**src/rtl/npu_pkg.sv**
```systemverilog
// Shared NPU constants, the per-beat requantisation config record and a
// shift-capping helper used by the requantisation output stage.
package npu_pkg;

    localparam int ACC_WIDTH   = 32;
    localparam int MULT_WIDTH  = 16;
    localparam int SHIFT_WIDTH = 6;
    localparam int OUT_WIDTH   = 8;

    // Full-precision product and the one-bit-wider rounding sum.
    localparam int PROD_WIDTH  = ACC_WIDTH + MULT_WIDTH;
    localparam int ROUND_WIDTH = PROD_WIDTH + 1;
    localparam int MAX_SHIFT   = PROD_WIDTH - 1;

    localparam int INT8_MAX = 127;
    localparam int INT8_MIN = -128;

    typedef struct packed {
        logic signed [MULT_WIDTH-1:0]  mult;
        logic        [SHIFT_WIDTH-1:0] shift;
        logic signed [OUT_WIDTH-1:0]   zero_point;
        logic                          relu_en;
    } requant_cfg_t;

    // Shifting a 48-bit product by more than 47 gives nothing new, so cap it.
    function automatic logic [SHIFT_WIDTH-1:0] cap_shift(input logic [SHIFT_WIDTH-1:0] s);
        return (s > SHIFT_WIDTH'(MAX_SHIFT)) ? SHIFT_WIDTH'(MAX_SHIFT) : s;
    endfunction

endpackage

```
**src/rtl/requant_sat.sv**
```systemverilog
// Final output stage: optional ReLU, zero-point add and INT8 saturation.
// Purely combinational so it can be dropped into other output paths.
module requant_sat
    import npu_pkg::*;
#(
    parameter int IN_WIDTH = ROUND_WIDTH
) (
    input  logic signed [IN_WIDTH-1:0]  r_in,
    input  logic                        relu_en,
    input  logic signed [OUT_WIDTH-1:0] zero_point,
    output logic signed [OUT_WIDTH-1:0] data_out,
    output logic                        sat_out
);

    localparam int V_WIDTH = IN_WIDTH + 1;
    localparam logic signed [V_WIDTH-1:0] V_MAX = V_WIDTH'(INT8_MAX);
    localparam logic signed [V_WIDTH-1:0] V_MIN = V_WIDTH'(INT8_MIN);

    logic signed [IN_WIDTH-1:0] r_relu;
    logic signed [V_WIDTH-1:0]  v;

    // ReLU, widen and add zero point, then clamp to the INT8 range.
    always_comb begin
        r_relu   = r_in;
        sat_out  = 1'b0;
        if (relu_en && r_in[IN_WIDTH-1]) begin
            r_relu = '0;
        end
        v        = V_WIDTH'(r_relu) + V_WIDTH'(zero_point);
        data_out = v[OUT_WIDTH-1:0];
        if (v > V_MAX) begin
            data_out = OUT_WIDTH'(INT8_MAX);
            sat_out  = 1'b1;
        end else if (v < V_MIN) begin
            data_out = OUT_WIDTH'(INT8_MIN);
            sat_out  = 1'b1;
        end
    end

endmodule

```
**src/rtl/requant_unit.sv**
```systemverilog
// Requantisation unit: INT32 accumulator -> scaled, rounded, ReLU'd, zero-point
// shifted, INT8-saturated result. Three-stage valid/ready pipeline with one
// global advance signal. Optional saturation counter under REQUANT_STATS_EN.
module requant_unit
    import npu_pkg::*;
(
    input  logic                          clk,
    input  logic                          rst_n,
    input  logic                          in_valid,
    output logic                          in_ready,
    input  logic signed [ACC_WIDTH-1:0]   in_acc,
    input  logic signed [MULT_WIDTH-1:0]  cfg_mult,
    input  logic        [SHIFT_WIDTH-1:0] cfg_shift,
    input  logic signed [OUT_WIDTH-1:0]   cfg_zero_point,
    input  logic                          cfg_relu_en,
    output logic                          out_valid,
    input  logic                          out_ready,
    output logic signed [OUT_WIDTH-1:0]   out_data,
    output logic                          out_sat,
    input  logic                          stats_clear,
    output logic [15:0]                   sat_count
);

    requant_cfg_t in_cfg;
    logic         advance;

    logic                          s1_valid_q, s1_valid_d;
    logic signed [PROD_WIDTH-1:0]  s1_prod_q, s1_prod_d;
    logic        [SHIFT_WIDTH-1:0] s1_shift_q, s1_shift_d;
    logic signed [OUT_WIDTH-1:0]   s1_zp_q, s1_zp_d;
    logic                          s1_relu_q, s1_relu_d;

    logic                          s2_valid_q, s2_valid_d;
    logic signed [ROUND_WIDTH-1:0] s2_r_q, s2_r_d;
    logic signed [OUT_WIDTH-1:0]   s2_zp_q, s2_zp_d;
    logic                          s2_relu_q, s2_relu_d;

    logic                          s3_valid_q, s3_valid_d;
    logic signed [OUT_WIDTH-1:0]   out_data_q, out_data_d;
    logic                          out_sat_q, out_sat_d;

    logic signed [PROD_WIDTH-1:0]  prod;
    logic        [SHIFT_WIDTH-1:0] sh;
    logic signed [ROUND_WIDTH-1:0] r_ext, bias, round_sum, round_r;
    logic signed [OUT_WIDTH-1:0]   sat_data;
    logic                          sat_flag;

    assign in_cfg = '{mult: cfg_mult, shift: cfg_shift,
                      zero_point: cfg_zero_point, relu_en: cfg_relu_en};

    assign advance   = !s3_valid_q || out_ready;
    assign in_ready  = advance;
    assign out_valid = s3_valid_q;
    assign out_data  = out_data_q;
    assign out_sat   = out_sat_q;

    // S1 multiply and S2 round-half-up arithmetic shift (49-bit sum cannot overflow).
    always_comb begin
        prod      = PROD_WIDTH'(in_acc) * PROD_WIDTH'($signed(in_cfg.mult));
        sh        = cap_shift(s1_shift_q);
        r_ext     = {s1_prod_q[PROD_WIDTH-1], s1_prod_q};
        bias      = '0;
        if (sh != '0) begin
            bias = ROUND_WIDTH'(1) << (sh - 6'd1);
        end
        round_sum = r_ext + bias;
        round_r   = (sh == '0) ? r_ext : (round_sum >>> sh);
    end

    requant_sat #(.IN_WIDTH(ROUND_WIDTH)) u_sat (
        .r_in       (s2_r_q),
        .relu_en    (s2_relu_q),
        .zero_point (s2_zp_q),
        .data_out   (sat_data),
        .sat_out    (sat_flag)
    );

    // Pipeline next state: everything holds unless advancing; bubbles leave data alone.
    always_comb begin
        s1_valid_d = s1_valid_q;
        s1_prod_d  = s1_prod_q;
        s1_shift_d = s1_shift_q;
        s1_zp_d    = s1_zp_q;
        s1_relu_d  = s1_relu_q;
        s2_valid_d = s2_valid_q;
        s2_r_d     = s2_r_q;
        s2_zp_d    = s2_zp_q;
        s2_relu_d  = s2_relu_q;
        s3_valid_d = s3_valid_q;
        out_data_d = out_data_q;
        out_sat_d  = out_sat_q;
        if (advance) begin
            s1_valid_d = in_valid;
            if (in_valid) begin
                s1_prod_d  = prod;
                s1_shift_d = in_cfg.shift;
                s1_zp_d    = in_cfg.zero_point;
                s1_relu_d  = in_cfg.relu_en;
            end
            s2_valid_d = s1_valid_q;
            if (s1_valid_q) begin
                s2_r_d    = round_r;
                s2_zp_d   = s1_zp_q;
                s2_relu_d = s1_relu_q;
            end
            s3_valid_d = s2_valid_q;
            if (s2_valid_q) begin
                out_data_d = sat_data;
                out_sat_d  = sat_flag;
            end
        end
    end

    // Pipeline registers; reset discards every in-flight beat.
    always_ff @(posedge clk or negedge rst_n) begin
        if (!rst_n) begin
            s1_valid_q <= 1'b0;
            s1_prod_q  <= '0;
            s1_shift_q <= '0;
            s1_zp_q    <= '0;
            s1_relu_q  <= 1'b0;
            s2_valid_q <= 1'b0;
            s2_r_q     <= '0;
            s2_zp_q    <= '0;
            s2_relu_q  <= 1'b0;
            s3_valid_q <= 1'b0;
            out_data_q <= '0;
            out_sat_q  <= 1'b0;
        end else begin
            s1_valid_q <= s1_valid_d;
            s1_prod_q  <= s1_prod_d;
            s1_shift_q <= s1_shift_d;
            s1_zp_q    <= s1_zp_d;
            s1_relu_q  <= s1_relu_d;
            s2_valid_q <= s2_valid_d;
            s2_r_q     <= s2_r_d;
            s2_zp_q    <= s2_zp_d;
            s2_relu_q  <= s2_relu_d;
            s3_valid_q <= s3_valid_d;
            out_data_q <= out_data_d;
            out_sat_q  <= out_sat_d;
        end
    end

`ifdef REQUANT_STATS_EN
    logic [15:0] sat_count_q, sat_count_d;

    // Count saturated handshakes, sticking at all-ones; clear wins over increment.
    always_comb begin
        sat_count_d = sat_count_q;
        if (stats_clear) begin
            sat_count_d = '0;
        end else if (s3_valid_q && out_ready && out_sat_q && (sat_count_q != 16'hFFFF)) begin
            sat_count_d = sat_count_q + 16'd1;
        end
    end

    // Saturation counter register.
    always_ff @(posedge clk or negedge rst_n) begin
        if (!rst_n) begin
            sat_count_q <= '0;
        end else begin
            sat_count_q <= sat_count_d;
        end
    end

    assign sat_count = sat_count_q;
`else
    logic unused_stats_clear;
    assign unused_stats_clear = stats_clear;
    assign sat_count          = '0;
`endif

endmodule

```
**config.mk**
```make
export PLATFORM = asap7
export DESIGN_NAME = requant_unit
export DESIGN_NICKNAME = d
export VERILOG_FILES = /design/src/rtl/npu_pkg.sv /design/src/rtl/requant_sat.sv /design/src/rtl/requant_unit.sv
export SDC_FILE = /design/constraint.sdc
export NUM_CORES = 2
export LEC_CHECK = 0
export BUFFER_PORTS_ARGS = -buffer_cell BUFx3_ASAP7_75t_R
export CORE_ASPECT_RATIO = 0.75
export CORE_MARGIN = 1.5
export CORE_UTILIZATION = 65
export CORNER = TC
export CTS_CLUSTER_SIZE = 25
export DETAILED_ROUTE_END_ITERATION = 8
export HOLD_SLACK_MARGIN = 12.0
export MAX_ROUTING_LAYER = M5
export PLACE_DENSITY = 0.84
export SYNTH_ARGS = -nofsm -noshare
export SYNTH_HDL_FRONTEND = slang
export SYNTH_SLANG_ARGS = --single-unit
export TNS_END_PERCENT = 10
```
**constraint.sdc**
```tcl
# times in ps, capacitances in fF
create_clock -name clk -period 3170 [get_ports clk]
set_input_delay 317 -clock clk [delete_from_list [all_inputs] [get_ports clk]]
set_output_delay 317 -clock clk [all_outputs]
set_load 10 [all_outputs]
```
==> run summary <==
GPL Wtd Cong: 0.7261
commonest cells after routing, fill and taps aside: 899 x INVx1, 584 x AND2x2, 455 x FAx1, 259 x AO21x1, 238 x NAND2x1
largest net degree at the start of global routing: 90
post-route design area: 554.0 um2
Max-cap violations: 0
commonest non-fill, non-tap cell in the layout: INVx1
# DRC: 0
transition time of the tightest slew-check pin: 274.3 ps
Critical Path RT: 3229 ps
register bit count reported by yosys: 132
Synth cell types: 57
DR vias/cell: 8.335
RSZ-0062 raised after global routing: false
Port-buffer cells: 77
FMAX: 774.6 MHz
post-DP HPWL: 10,440 um
Slew Viols, Final: 0
clock skew: 10.34 ps
Synth async-reset ratio: 100.0%
I/O Pins: 95
Seq/Total Area, Yosys: 9.120%
Tcrit/Tclk final: 40.72%
Max clock buf depth: 2
RR Startpoint: s2_relu_q
min-delay src: out_data[0]
clock tree from TritonCTS: built
Setup Buffers After CTS: 0
Hold Buf Count CTS: 0
vias: 42.70k
Num CTS Buffers: 17
sequential cell area: 50.04 um2
Total Wirelength: 13,040 um
RR Endpoint: out_data[3]
status: complete, no violations
Worst Hold Class: register to register
mapped cell area: 548.7 um2
CP arrival: 1350 ps
die area: 1029 um2
total clock sinks: 132
hold endpoint: out_data[0]
Final Util: 66.51%
first-pass GRT wire length: 20,400 um
average size of a mapped cell: 0.1110 um2
DRT Pass-1 Iters: 4
Clk Latency, worst-skew pair: 86 ps
setup tns final: 0 ps
CP max FO: 39
Rows: 92
M3 WL: 5902 um
root buffer cell: BUFx8
M2 Routed Length: 4099 um
Setup Viol. Count Final: 0
Worst setup SP type: input port
Yosys Warn Count: 1
ant diodes: 0
Multi-input gate area: 433.7 um2
Area after DPL: 545.7 um2
fin crit period: 1291 ps
grt total ovfl: 0
Top FF cell, synth: DFFASRHQNx1
Initial Util: 65.87%
worst hold slack: 58.24 ps
Cells after Synth: 4,944
Die Ht: 28.16 um
gr usage total: 19.60%
Avg WL per Cell: 2.545 um
synthesis-to-layout area growth: 0.9725%
FILL cells: 4,345
FF-to-FF path depth: 20
htree depth: 4
Top Metal Used: M5
critical path type: input port to register
Hold Path Cell Cnt: 1
Reg2Reg Setup Slack: 2204 ps
final hold violation count: 0
die width: 36.55 um
layout cell share with drive strength beyond 1: 34.06%
core footprint: 833.0 um2
Final ANT Viol Nets: 0
Crit. End Element: register
relative slew slack: 14.29%
iteration-0 DRC count of the detailed router: 1,340
Final nets: 5,402
clock slew at reported path FFs: 14 ps
M4 WL post-DR: 2841 um
cts repair resizes: 0
vias in the first global route: 39.23k
[routing by layer]
metal  up-vias  track usage (%)
M1       14790                -
M3        4392            28.34
M4         230            6.970
M6           0                -
M2       23290            37.02
M5           0            1.464
M7           -                -
[cell usage after synthesis (96+ instances only)]
master       number  area (um2)
AND2x2          584       51.09
AND3x1          162       14.17
AO21x1          259       22.66
BUFx2           307       22.38
DFFASRHQNx1     132       50.04
FAx1            455       92.87
INVx1           900       39.37
MAJx2            97       12.73
NAND2x1         238       20.82
NOR2x1          203       17.76
OA211x2          97       11.31
OA21x2          224       22.86
OAI21x1         100       11.66
OR2x2            96       8.398
OR3x1           137       11.98
XNOR2x2         236       37.85
[critical path: stages]
cell and delay, ps:
BUFx3 38, AND2x2 45, FAx1 139, INVx1 43, XNOR2x2 46, AND2x2 23
FAx1 97, INVx1 43, AND3x1 37, FAx1 114, OA211x2 55, AO32x1 40
OAI21x1 25, AOI21x1 22, OA21x2 32, OA21x2 29, OA211x2 38, OA31x2 30
OA21x2 29, OR5x1 54, AOI21x1 15, OA31x2 28
[worst max path at each step]
stage	startpoint	end	slack, ps
2_1_floorplan	cfg_mult[2]	s1_prod_q[46]	1923
4_1_cts	cfg_mult[1]	s1_prod_q[47]	1890
5_1_grt	cfg_mult[1]	s1_prod_q[47]	1845
3_3_place_gp	cfg_mult[1]	s1_prod_q[47]	1809
6_report	cfg_mult[1]	s1_prod_q[47]	1879
3_5_place_dp	cfg_mult[1]	s1_prod_q[47]	1801
[area by class of cell]
| class | instances | area share, % |
|---|---|---|
| tie | 148 | 1.168 |
| clock buffer | 19 | 1.032 |
| timing repair buffer | 103 | 1.661 |
| sequential | 132 | 9.032 |
| tap | 231 | 1.216 |
| clock inverter | 13 | 0.4658 |
| inverter | 903 | 7.145 |
| multi-input combinational | 3574 | 78.28 |
[stage by stage]
step	instances	setup WS, ps
2_1_floorplan	5090	1923
3_3_place_gp	5091	1809
3_5_place_dp	5091	1801
4_1_cts	5123	1890
5_1_grt	5123	1845
6_report	5123	1879
[kinds of logic after synthesis]
group           share of synthesized area (%)
simple gates                            28.78
buf+inv                                 11.82
compound gates                          21.36
fa+ha+maj                               19.25
xor+xnor                                9.649
flops                                   9.120
other cells                           0.01594
[state kept, by name, indices dropped and copies added (netlist names), 6 cells and up]
name / flops
s1_shift_q: 6
out_data: 8
s1_zp_q: 8
s2_r_q: 48
s1_prod_q: 48
s2_zp_q: 8
Power is left out: the tool's default activity adds up to more than one toggle a clock period on the data nets, which glitch-free logic cannot reach.
